## src/rtl/vga_pixel_fetch.sv

```systemverilog
// vga_pixel_fetch: fetches 2x-upscaled RGB565 frame-buffer pixels for the VGA timing stream
// and keeps sync/blank aligned with the returning read data.
module vga_pixel_fetch #(
  parameter int SRC_W  = 320,
  parameter int SRC_H  = 240,
  parameter int ADDR_W = 17,
  parameter int RD_LAT = 2
) (
  input  logic              clk,
  input  logic              rst_n,
  input  logic [11:0]       pixel_x,
  input  logic [11:0]       pixel_y,
  input  logic              video_on_in,
  input  logic              hsync_in,
  input  logic              vsync_in,
  input  logic              test_pattern,
  output logic [ADDR_W-1:0] rd_addr,
  output logic              rd_en,
  input  logic [15:0]       rd_data,
  output logic [7:0]        vga_r,
  output logic [7:0]        vga_g,
  output logic [7:0]        vga_b,
  output logic              vga_hs,
  output logic              vga_vs,
  output logic              vga_blank_n,
  output logic              frame_start
);
  logic [11:0]       ax_q, ay_q;
  logic              avid_q, ahs_q, avs_q;
  logic [ADDR_W-1:0] line_base_q, line_base_d, rd_addr_q, rd_addr_d;
  logic              rd_en_q;
  logic [RD_LAT:0]   dvid_q, dhs_q, dvs_q, dyz_q;
  logic [9:0]        dx_q [RD_LAT+1];
  logic [7:0]        r_q, g_q, b_q, r_d, g_d, b_d;
  logic              hs_q, vs_q, blank_q, fs_q, fs_d;
  logic              vid;
  logic [9:0]        dx;
  logic [2:0]        bar;

  // Bar index maps to RGB as r=~bar[1], g=~bar[2], b=~bar[0] (white..black order)
  always_comb begin
    line_base_d = ay_q >= 12'(2*SRC_H) ? '0
                : (avid_q && ax_q == 12'(2*SRC_W-1) && ay_q[0]) ? line_base_q + ADDR_W'(SRC_W)
                : line_base_q;
    rd_addr_d = line_base_q + ADDR_W'(ax_q >> 1);
    vid = dvid_q[RD_LAT];
    dx = dx_q[RD_LAT];
    bar = 3'(dx / 10'd80);
    r_d = !vid ? '0 : test_pattern ? {8{~bar[1]}} : {rd_data[15:11], rd_data[15:13]};
    g_d = !vid ? '0 : test_pattern ? {8{~bar[2]}} : {rd_data[10:5], rd_data[10:9]};
    b_d = !vid ? '0 : test_pattern ? {8{~bar[0]}} : {rd_data[4:0], rd_data[4:2]};
    fs_d = vid && dx == '0 && dyz_q[RD_LAT];
  end

  always_ff @(posedge clk or negedge rst_n) begin
    if (!rst_n) begin
      ax_q <= '0;
      ay_q <= '0;
      avid_q <= 1'b0;
      ahs_q <= 1'b1;
      avs_q <= 1'b1;
      line_base_q <= '0;
      rd_addr_q <= '0;
      rd_en_q <= 1'b0;
      dvid_q <= '0;
      dhs_q <= '1;
      dvs_q <= '1;
      dyz_q <= '0;
      for (int i = 0; i <= RD_LAT; i++) dx_q[i] <= '0;
      r_q <= '0;
      g_q <= '0;
      b_q <= '0;
      hs_q <= 1'b1;
      vs_q <= 1'b1;
      blank_q <= 1'b0;
      fs_q <= 1'b0;
    end else begin
      ax_q <= pixel_x;
      ay_q <= pixel_y;
      avid_q <= video_on_in;
      ahs_q <= hsync_in;
      avs_q <= vsync_in;
      line_base_q <= line_base_d;
      rd_addr_q <= rd_addr_d;
      rd_en_q <= avid_q;
      // Index 0 is captured alongside rd_addr; index RD_LAT lines up with rd_data
      dvid_q <= {dvid_q[RD_LAT-1:0], avid_q};
      dhs_q <= {dhs_q[RD_LAT-1:0], ahs_q};
      dvs_q <= {dvs_q[RD_LAT-1:0], avs_q};
      dyz_q <= {dyz_q[RD_LAT-1:0], ay_q == '0};
      dx_q[0] <= ax_q[9:0];
      for (int i = 1; i <= RD_LAT; i++) dx_q[i] <= dx_q[i-1];
      r_q <= r_d;
      g_q <= g_d;
      b_q <= b_d;
      hs_q <= dhs_q[RD_LAT];
      vs_q <= dvs_q[RD_LAT];
      blank_q <= vid;
      fs_q <= fs_d;
    end
  end

  assign rd_addr = rd_addr_q;
  assign rd_en = rd_en_q;
  assign vga_r = r_q;
  assign vga_g = g_q;
  assign vga_b = b_q;
  assign vga_hs = hs_q;
  assign vga_vs = vs_q;
  assign vga_blank_n = blank_q;
  assign frame_start = fs_q;
endmodule

```

## config.mk

```make
export PLATFORM = asap7
export DESIGN_NAME = vga_pixel_fetch
export DESIGN_NICKNAME = d
export VERILOG_FILES = /design/src/rtl/vga_pixel_fetch.sv
export SDC_FILE = /design/constraint.sdc
export NUM_CORES = 1
export LEC_CHECK = 0
export BUFFER_PORTS_ARGS = -buffer_cell BUFx2_ASAP7_75t_R
export CAP_MARGIN = 20
export CORE_ASPECT_RATIO = 0.9
export CORE_MARGIN = 2.5
export CORE_UTILIZATION = 40
export CORNER = TC
export CTS_CLUSTER_DIAMETER = 25
export DETAILED_ROUTE_END_ITERATION = 10
export SYNTH_ARGS = -nofsm -noshare
export SYNTH_HDL_FRONTEND = slang
export SYNTH_SLANG_ARGS = --single-unit
```

## constraint.sdc

```tcl
# times in ps, capacitances in fF
create_clock -name clk -period 660 [get_ports clk]
set_clock_uncertainty 20 [all_clocks]
set_input_delay 33 -clock clk [delete_from_list [all_inputs] [get_ports clk]]
set_output_delay 33 -clock clk [all_outputs]
set_load 2 [all_outputs]
```

==> qor.yml, run 1 <==
slowest_delay_ps: 79
timing.critical_path.required_ps: 702
worstRegToRegCells: 9
cts.htree.levels: 4
netSwitchingPower_uw: 122.8
dr.pass1.iters: 4
ioPinCount: 92
run_status: "completed"
place_area_um2: 77.29
synth-seq-cells: 116
cts_tree: "done"
grt_start_max_net_pins: 71
core-area_um2: 154.9
die_width_um: 18.38
antenna-diode-count: 0
initial_core_util: 0.4160
dr_total_vias: 4629
place.gp.congestion: 0.5165
area_delta_synth_final_pct: 50.61
worst_slack_ps: 240.8
crit_chain: "OR2x2, MAJx2, MAJx2, MAJx2, FAx1, NAND2x1, OR3x1, OR3x1, XOR2x2"
final.setup.tns_ps: 0
p_sw_frac: 0.2692
worst_path_max_delay_cell: "DFFASRHQNx1_ASAP7_75t_R"
worst_hold_path_type: "primary input to asynchronous set/reset pin"
tritoncts_num_sinks: 116
critical_path_maximum_fanout: 6
tightestPinTransition_ps: 167.1
ratio_of_final_minimum_period_to_clock_period: 0.6352
m4_wirelength_um: 149
timing_worst_setup_path_type: "flip-flop to flip-flop"
route.layer.m2.wl_um: 479
post-route-drc-count: 0
power.share.sequential: 0.367
port_buffers: 91
arrival_ps: 462
worst-r2r-setup-slack_ps: 241
dr.first_iter.drc_count: 93
global_route_wire_length_before_repair_mm: 2.017
n_fill_cell: 728
mappedNetlistArea_um2: 64.41
routed_wire_length_per_instance_um: 1.561
max-vdd-ir-drop_v: 0.002496
clock_latency_ps: 83
worst_hold_slack_ps: 1.234
finalMaxSlewViolations: 0
cts.root.buffer_cell: "BUFx4_ASAP7_75t_R"
rr_endpoint: "rd_addr[16]"
timing.max_cap.violations: 0
layout_common_cells: "BUFx2_ASAP7_75t_R (288), DFFASRHQNx1_ASAP7_75t_R (116), TIEHIx1_ASAP7_75t_R (116)"
m3WireLength_um: 694
gate_count_of_the_mapped_netlist: 369
synth-seq-area-share: 0.6827
max_slew_margin: 0.4780
synth_largest_area_cell: "DFFASRHQNx1_ASAP7_75t_R"
internal_portion_of_total_power_uw: 333.2
pre_cts_slack_ps: 246.1
ys_types: 26
crit_buf_inv: 0
ctsLongestPathBuffers: 2
clk_pin_slew_ps: 15
finalWirelength_mm: 1.361
post_drt_via_cell_ratio: 5.308
die_height_um: 17.04
ys_top_cells_by_area: "DFFASRHQNx1_ASAP7_75t_R (68%), INVx1_ASAP7_75t_R (6.5%), XOR2x2_ASAP7_75t_R (3.2%)"
layout.cells.most_common: "BUFx2_ASAP7_75t_R"
finalSetupViolCount: 0
post-route-cell-area_um2: 97.02
finalPower_uw: 456.1
num_rows: 43
finalHoldViolCount: 0
drive_above_1_share: 0.4707
timing.critical_path.mode_cell: "MAJx2_ASAP7_75t_R"
timing.critical_path.max_delay_family: "simple AND/OR/NAND/NOR gates"
num-nets-final: 820
rsz_0062_raised_after_global_routing: "no"
min_period_ps: 419.2
share_clk_of_total_power: 0.505
grt_pass1_vias: 4141
yosysWarningCount: 1
grt_usage: 0.05084
endpoint_kind: "flip-flop"
die-area_um2: 313.1
final_antenna_net_count: 0
dp_hpwl_um: 848.3
grt.overflow.total: 0
comb_power_share: 0.128
regToRegStartpoint: "line_base_q[6]"
maxClockFrequency_mhz: 2385
p_leak_uw: 0.06512
cts_made_buffers: 17
power-per-cell-area_nw_per_um2: 4701
post_synth.cell_area_avg_um2: 0.1746
netlist.area_leader.share: 0.6827
critical_path.startpoint_type: "flip-flop"
## worst max path at each step
stage                  end  cells past startpoint            from  slack [ps]
3_5_place_dp   rd_addr[16]                      9  line_base_q[6]         246
4_1_cts        rd_addr[16]                      9  line_base_q[6]         240
6_report       rd_addr[16]                      9  line_base_q[6]         241
5_1_grt        rd_addr[16]                      9  line_base_q[6]         228
3_3_place_gp   rd_addr[16]                      9  line_base_q[6]         249
2_1_floorplan  rd_addr[16]                      9  line_base_q[6]         258
## worst min-delay path, stage by stage
cell               delay, ps
BUFx2_ASAP7_75t_R         14
BUFx2_ASAP7_75t_R         16
BUFx2_ASAP7_75t_R         16
BUFx3_ASAP7_75t_R         20
BUFx8_ASAP7_75t_R         38
## cells by family after synthesis
group	synth area share
compound gates	0.05048
flops	0.6827
buf+inv	0.08805
simple gates	0.1195
fa+ha+maj	0.01132
other cells	0.0006790
xor+xnor	0.04731
## power by group through the flow
stage | Sequential [uW] | Combinational, uW | Clock [uW]
final | 167 | 58.2 | 230
after global placement | 170 | 36.5 | 0
after floorplan | 169 | 23.7 | 0
after CTS | 167 | 51.3 | 233
after detailed placement | 171 | 36.9 | 0
after global routing | 168 | 61.9 | 241
## cells in the mapped netlist
| library cell | instances |
|---|---|
| OR2x2_ASAP7_75t_R | 2 |
| DFFASRHQNx1_ASAP7_75t_R | 116 |
| INVx1_ASAP7_75t_R | 95 |
| AND3x1_ASAP7_75t_R | 10 |
| AO21x1_ASAP7_75t_R | 8 |
| XOR2x2_ASAP7_75t_R | 13 |
| INVx2_ASAP7_75t_R | 1 |
| AO22x1_ASAP7_75t_R | 1 |
| OAI21x1_ASAP7_75t_R | 4 |
| OA21x2_ASAP7_75t_R | 4 |
| MAJx2_ASAP7_75t_R | 4 |
| AOI21x1_ASAP7_75t_R | 12 |
| NAND2x1_ASAP7_75t_R | 14 |
| AOI22x1_ASAP7_75t_R | 1 |
| OR3x1_ASAP7_75t_R | 11 |
| TIEHIx1_ASAP7_75t_R | 1 |
| AND2x4_ASAP7_75t_R | 1 |
| OR4x1_ASAP7_75t_R | 13 |
| AND4x1_ASAP7_75t_R | 3 |
| NOR2x1_ASAP7_75t_R | 3 |
| XNOR2x2_ASAP7_75t_R | 6 |
| AND2x2_ASAP7_75t_R | 17 |
| FAx1_ASAP7_75t_R | 1 |
| AND5x1_ASAP7_75t_R | 3 |
| OR5x1_ASAP7_75t_R | 5 |
| BUFx2_ASAP7_75t_R | 20 |
## what timing repair did
item	CTS	global route
hold buffers	136	62
setup buffers	0	0
endpoints found under the setup margin	0	0
hold endpoints to repair	113	22
## area by class of cell
type / instances / area (um2) / area share
Timing Repair Buffer: 290 / 21.33 / 0.2199
Clock buffer: 23 / 4.374 / 0.04509
Multi-Input combinational cell: 136 / 14.73 / 0.1518
Sequential cell: 116 / 43.97 / 0.4533
Clock inverter: 9 / 0.8165 / 0.008416
Tie cell: 116 / 5.074 / 0.05230
Tap cell: 86 / 2.508 / 0.02585
Inverter: 96 / 4.214 / 0.04343
## layer usage
metal,part of all wire,up-vias,GRT usage
M4,0.11,34,0.03060
M3,0.51,243,0.1058
M2,0.35,2548,0.09466
M1,-,1804,-
M6,0,0,0
M7,0,-,0
M5,0.028,0,0.01782
## state kept, by name, indices dropped and copies added (netlist names)
signal / cells
line_base_q: 11
vga_blank_n: 1
dvid_q: 3
vga_b: 5
ay_q: 12
dvs_q: 3
vga_g: 6
frame_start: 1
dx: 10
avs_q: 1
vga_r: 5
vga_vs: 1
dx_q: 20
vga_hs: 1
avid_q: 1
ax_q: 12
dyz_q: 3
dhs_q: 3
rd_addr: 16
ahs_q: 1
## stage by stage
step	std cells	util
2_1_floorplan	484	-
3_3_place_gp	642	0.4991
3_5_place_dp	642	0.4991
4_1_cts	810	0.5973
5_1_grt	872	0.6265
6_report	872	0.6265
No activity file was read; power rests on OpenSTA's default activity.
==> run 2: changes to the inputs <==
==> constraint.sdc (replaced) <==
# times in ps, capacitances in fF
create_clock -name clk -period 389 [get_ports clk]
set_clock_uncertainty 20 [all_clocks]
set_input_delay 19.45 -clock clk [delete_from_list [all_inputs] [get_ports clk]]
set_output_delay 19.45 -clock clk [all_outputs]
set_load 2 [all_outputs]
==> run 2 against run 1 <==
Against the previous run:
- non-clock buffer count grew 44
- die area is the same
- sequential power grew 69%
- count of clock-buffer cells in the layout grew 5
- setup slack lost 230 ps
- critical path depth is the same
- wire length grew 2.1%
- flip-flop and latch count is the same
- final cell count grew 5.0%
- via count grew 2.8%
- global-route usage shrank 0.050 points
- first-iteration DRC count grew 52%
==> qor.yml, run 2 (synthesis results as in run 1) <==
pre_cts_slack_ps: 8.553
grt_usage: 0.05034
maxClockFrequency_mhz: 2631
die-area_um2: 313.1
timing.max_cap.violations: 0
finalWirelength_mm: 1.390
routed_wire_length_per_instance_um: 1.517
die_height_um: 17.04
max-vdd-ir-drop_v: 0.003380
critical_path.startpoint_type: "flip-flop"
p_sw_frac: 0.2502
port_buffers: 91
placed_cells: 651
cts.root.buffer_cell: "BUFx4_ASAP7_75t_R"
timing.critical_path.mode_cell: "MAJx2_ASAP7_75t_R"
finalMaxSlewViolations: 0
grt_start_max_net_pins: 43
clock_latency_ps: 84
worstRegToRegCells: 9
critical_path_destination: "rd_addr[16]"
tritoncts_num_sinks: 116
post-route-drc-count: 0
netSwitchingPower_uw: 200.4
cts.htree.levels: 4
share_clk_of_total_power: 0.515
n_fill_cell: 707
largest_reg_flops: 20
critical_path_cell_count: 9
worst_hold_slack_ps: 1.488
timing.critical_path.max_delay_family: "adder cells"
initial_core_util: 0.4160
final_antenna_net_count: 0
finalHoldViolCount: 0
grt_pass1_vias: 4279
critical_path_maximum_fanout: 4
comb_power_share: 0.132
core-area_um2: 154.9
endpoint_kind: "flip-flop"
ioPinCount: 92
power.share.sequential: 0.353
finalSetupViolCount: 0
launch_point_of_the_critical_path: "line_base_q[6]"
area_delta_synth_final_pct: 56.09
run_status: "completed"
dr.pass1.iters: 3
tightestPinTransition_ps: 195.6
num_rows: 43
cts_made_buffers: 17
slowest_delay_ps: 62
rr_endpoint: "rd_addr[16]"
arrival_ps: 422
place.gp.congestion: 0.5088
global_route_wire_length_before_repair_mm: 2.017
layout_common_cells: "BUFx2_ASAP7_75t_R (322), DFFASRHQNx1_ASAP7_75t_R (116), TIEHIx1_ASAP7_75t_R (116)"
crit_buf_inv: 0
dr.first_iter.drc_count: 141
cts_tree: "done"
num-nets-final: 864
max_slew_margin: 0.3886
grt.overflow.total: 0
dp_hpwl_um: 865.4
top_register: "dx_q"
post_drt_via_cell_ratio: 5.193
ctsLongestPathBuffers: 2
clk_pin_slew_ps: 14
timing.critical_path.required_ps: 431
min_period_ps: 380.1
die_width_um: 18.38
final.setup.tns_ps: 0
drive_above_1_share: 0.4988
crit_chain: "OR2x2, MAJx2, MAJx2, MAJx2, FAx1, NAND2x1, OR3x1, OR3x1, XOR2x2"
worst_path_max_delay_cell: "DFFASRHQNx1_ASAP7_75t_R"
ratio_of_final_minimum_period_to_clock_period: 0.9771
final-instance-count-excl-fill: 916
layout.cells.most_common: "BUFx2_ASAP7_75t_R"
cts_resized: 0
regToRegStartpoint: "line_base_q[6]"
antenna-diode-count: 0
dr_total_vias: 4757
worst_hold_path_type: "primary input to flip-flop"
internal_portion_of_total_power_uw: 600.6
finalPower_uw: 801.1
power-per-cell-area_nw_per_um2: 7968
timing_worst_setup_path_type: "flip-flop to flip-flop"
worst_slack_ps: 8.922
worst-r2r-setup-slack_ps: 9
p_leak_uw: 0.06952
==> run 2: how the worst min path moves through the flow <==
stage          slack (ps)       start  depth (start not counted)        to
2_1_floorplan         -27       rst_n                          0     ahs_q
5_1_grt               0.3  rd_data[6]                          7  vga_g[3]
6_report                1  rd_data[6]                          7  vga_g[3]
3_3_place_gp            5  pixel_y[7]                          1   ay_q[7]
4_1_cts               -50  pixel_y[5]                          3   ay_q[5]
3_5_place_dp            5  pixel_x[0]                          1   ax_q[0]
==> run 2: repair_timing <==
action | CTS | global route
hold buffers | 139 | 90
setup endpoints to repair | 0 | 2
setup buffers | 0 | 4
endpoints found under the hold margin | 85 | 31
==> run 2: final cells by class <==
class                      instances  area, um2  area share
clock buffer                      28      5.132     0.05104
timing repair buffer             334      24.57      0.2443
tap                               86      2.508     0.02494
sequential                       116      43.97      0.4374
multi-input combinational        136      14.73      0.1465
inverter                          96      4.214     0.04191
clock inverter                     4     0.3499    0.003480
tie                              116      5.074     0.05046
==> run 2: metal layers <==
layer | vias up | routed length [um] | track usage
M1 | 1892 | - | -
M2 | 2599 | 502 | 0.09332
M3 | 225 | 696 | 0.1038
M4 | 41 | 151 | 0.03479
M5 | 0 | 39 | 0.01469
M6 | 0 | 0 | 0
M7 | - | 0 | 0
==> run 2: tightest hold or removal path, delay by kind of cell <==
family                 cells  cell delay (ps)
buffers and inverters      5               85
AO/OA/AOI/OAI              1                8
AND/OR/NAND/NOR            1                8
==> run 2: power by group through the flow <==
stage	clock [uW]	combinational [uW]	sequential, uW
CTS	415	89.5	283
global placement	0	63.9	288
finish	412	106	283
floorplan	0	40.2	286
detailed placement	0	64.5	288
global route	430	112	284
==> run 2: stage by stage <==
step	utilization	cell area, um2
3_5_place_dp	0.5038	78.02
2_1_floorplan	-	69.44
5_1_grt	0.6493	100.5
6_report	0.6493	100.5
4_1_cts	0.6047	93.63
3_3_place_gp	0.5038	78.02
==> run 3: changes to the inputs <==
--- a/config.mk
+++ b/config.mk
@@ -11,6 +11,7 @@
 export CORE_MARGIN = 2.5
 export CORE_UTILIZATION = 40
 export CORNER = TC
+export CTS_BUF_LIST = BUFx4_ASAP7_75t_R
 export CTS_CLUSTER_DIAMETER = 25
 export DETAILED_ROUTE_END_ITERATION = 10
 export SYNTH_ARGS = -nofsm -noshare
==> run 3 against run 2 <==
Against the previous run:
- the run now ends with hold timing unresolved
- setup slack gained 1.9 ps
- register-to-register slack gained 2 ps
- sequential power is essentially flat
- fmax grew 0.51%
- global-route usage is essentially flat
- non-clock buffer count shrank 30
- sequential share of layout area grew 2.2 points
- combinational power shrank 6%
- final area shrank 4.8%
- critical endpoint unchanged
- highest routed layer unchanged
==> qor.yml, run 3 (synthesis results as in run 1) <==
antenna-diode-count: 0
die_height_um: 17.04
regToRegStartpoint: "line_base_q[6]"
worst-r2r-setup-slack_ps: 11
finalSetupViolCount: 0
cts.root.buffer_cell: "BUFx4_ASAP7_75t_R"
grt_start_max_net_pins: 43
final.setup.tns_ps: 0
max_slew_margin: 0.3938
area_delta_synth_final_pct: 48.62
grt_pass1_vias: 4259
m4_wirelength_um: 156
critical_path_maximum_fanout: 4
post-route-drc-count: 0
ioPinCount: 92
grt_usage: 0.04994
timing_worst_setup_path_type: "flip-flop to flip-flop"
core-area_um2: 154.9
num_rows: 43
final_antenna_net_count: 0
port_buffers: 91
rr_endpoint: "rd_addr[16]"
cts.htree.levels: 4
min_period_ps: 378.2
finalWirelength_mm: 1.338
m3WireLength_um: 665
worst_slack_ps: 10.84
worst_hold_slack_ps: -1.905
failed_checks: "hold timing"
timing.max_cap.violations: 0
finalMaxSlewViolations: 0
cts_made_buffers: 17
ratio_of_final_minimum_period_to_clock_period: 0.9721
maxClockFrequency_mhz: 2644
routed_wire_length_per_instance_um: 1.510
pre_cts_slack_ps: 8.553
tritoncts_num_sinks: 116
finalPower_uw: 610.1
clk_pin_slew_ps: 22
endpoint_kind: "flip-flop"
dp_hpwl_um: 865.4
die_width_um: 18.38
power-per-cell-area_nw_per_um2: 6373
worst_hold_path_type: "primary input to asynchronous set/reset pin"
ctsLongestPathBuffers: 2
p_leak_uw: 0.06278
top_register: "dx_q"
place.gp.congestion: 0.5088
cts_resized: 0
run_status: "finished, violations left"
initial_core_util: 0.4160
dr_total_vias: 4532
timing.critical_path.required_ps: 423
largest_reg_flops: 20
die-area_um2: 313.1
post_drt_via_cell_ratio: 5.115
tightestPinTransition_ps: 194.0
finalHoldViolCount: 5
grt.overflow.total: 0
drive_above_1_share: 0.4800
critical_path.startpoint_type: "flip-flop"
layout.cells.most_common: "BUFx2_ASAP7_75t_R"
dr.pass1.iters: 3
final-instance-count-excl-fill: 886
route.layer.m2.wl_um: 478
layout_common_cells: "BUFx2_ASAP7_75t_R (289), DFFASRHQNx1_ASAP7_75t_R (116), TIEHIx1_ASAP7_75t_R (116)"
arrival_ps: 412
cts_tree: "done"
num-nets-final: 834
global_route_wire_length_before_repair_mm: 2.008
worstRegToRegCells: 9
clock_latency_ps: 73
placed_cells: 651
max-vdd-ir-drop_v: 0.002411
dr.first_iter.drc_count: 112
==> run 3: cell types whose count changed in the layout (fill, tap and decap cells not counted), sizes merged <==
cell,previous run,this run
INV,100,108
BUF,362,324
==> run 3: what timing repair did <==
item                                    in CTS  in global routing
endpoints found under the setup margin       0                  2
setup buffers                                0                  4
hold endpoints to repair                    85                 20
hold buffers                               139                 60
==> run 3: power breakdown <==
group          switching [uW]  internal, uW
logic                    49.0          51.4
registers                8.11           273
clock network             128           101
==> run 3: critical path: stages (launching register included) <==
cell and delay [ps]:
DFFASRHQNx1_ASAP7_75t_R 64, OR2x2_ASAP7_75t_R 30, MAJx2_ASAP7_75t_R 29, MAJx2_ASAP7_75t_R 32, MAJx2_ASAP7_75t_R 30, FAx1_ASAP7_75t_R 30
NAND2x1_ASAP7_75t_R 19, OR3x1_ASAP7_75t_R 38, OR3x1_ASAP7_75t_R 33, XOR2x2_ASAP7_75t_R 33
==> run 3: worst max path at each step <==
stage                              start          end  slack (ps)  cells past startpoint
after floorplan           line_base_q[6]  rd_addr[16]          -8                      9
after global placement           ax_q[7]  rd_addr[16]          11                      9
after detailed placement  line_base_q[6]  rd_addr[16]           9                      9
after CTS                 line_base_q[6]  rd_addr[16]           3                      9
after global routing      line_base_q[6]  rd_addr[16]          -2                      9
final                     line_base_q[6]  rd_addr[16]          11                      9
==> run 3: through the flow <==
step / area, um2 / util / hold WS [ps]
after floorplan: 69.44 / - / -27.22
after global placement: 78.02 / 0.5038 / 4.877
after detailed placement: 78.02 / 0.5038 / 4.971
after CTS: 91.01 / 0.5877 / -42.27
after global routing: 95.73 / 0.6182 / 0.1622
final: 95.73 / 0.6182 / -1.905
==> run 3: per-layer routing <==
layer  global-route usage  share of wire  vias to the layer above
M1                      -              -                     1832
M7                      0              0                        -
M5                0.01378          0.028                        0
M3                 0.1026           0.50                      242
M4                0.03504           0.12                       36
M2                0.09317           0.36                     2422
M6                      0              0                        0
==> run 3: cell type report <==
type / count / area (um2)
Fill cell: 734 / 59.12
Sequential cell: 116 / 43.97
Timing Repair Buffer: 304 / 22.38
Multi-Input combinational cell: 136 / 14.73
Tie cell: 116 / 5.074
Inverter: 96 / 4.214
Tap cell: 86 / 2.508
Clock buffer: 20 / 2.041
Clock inverter: 12 / 0.8165
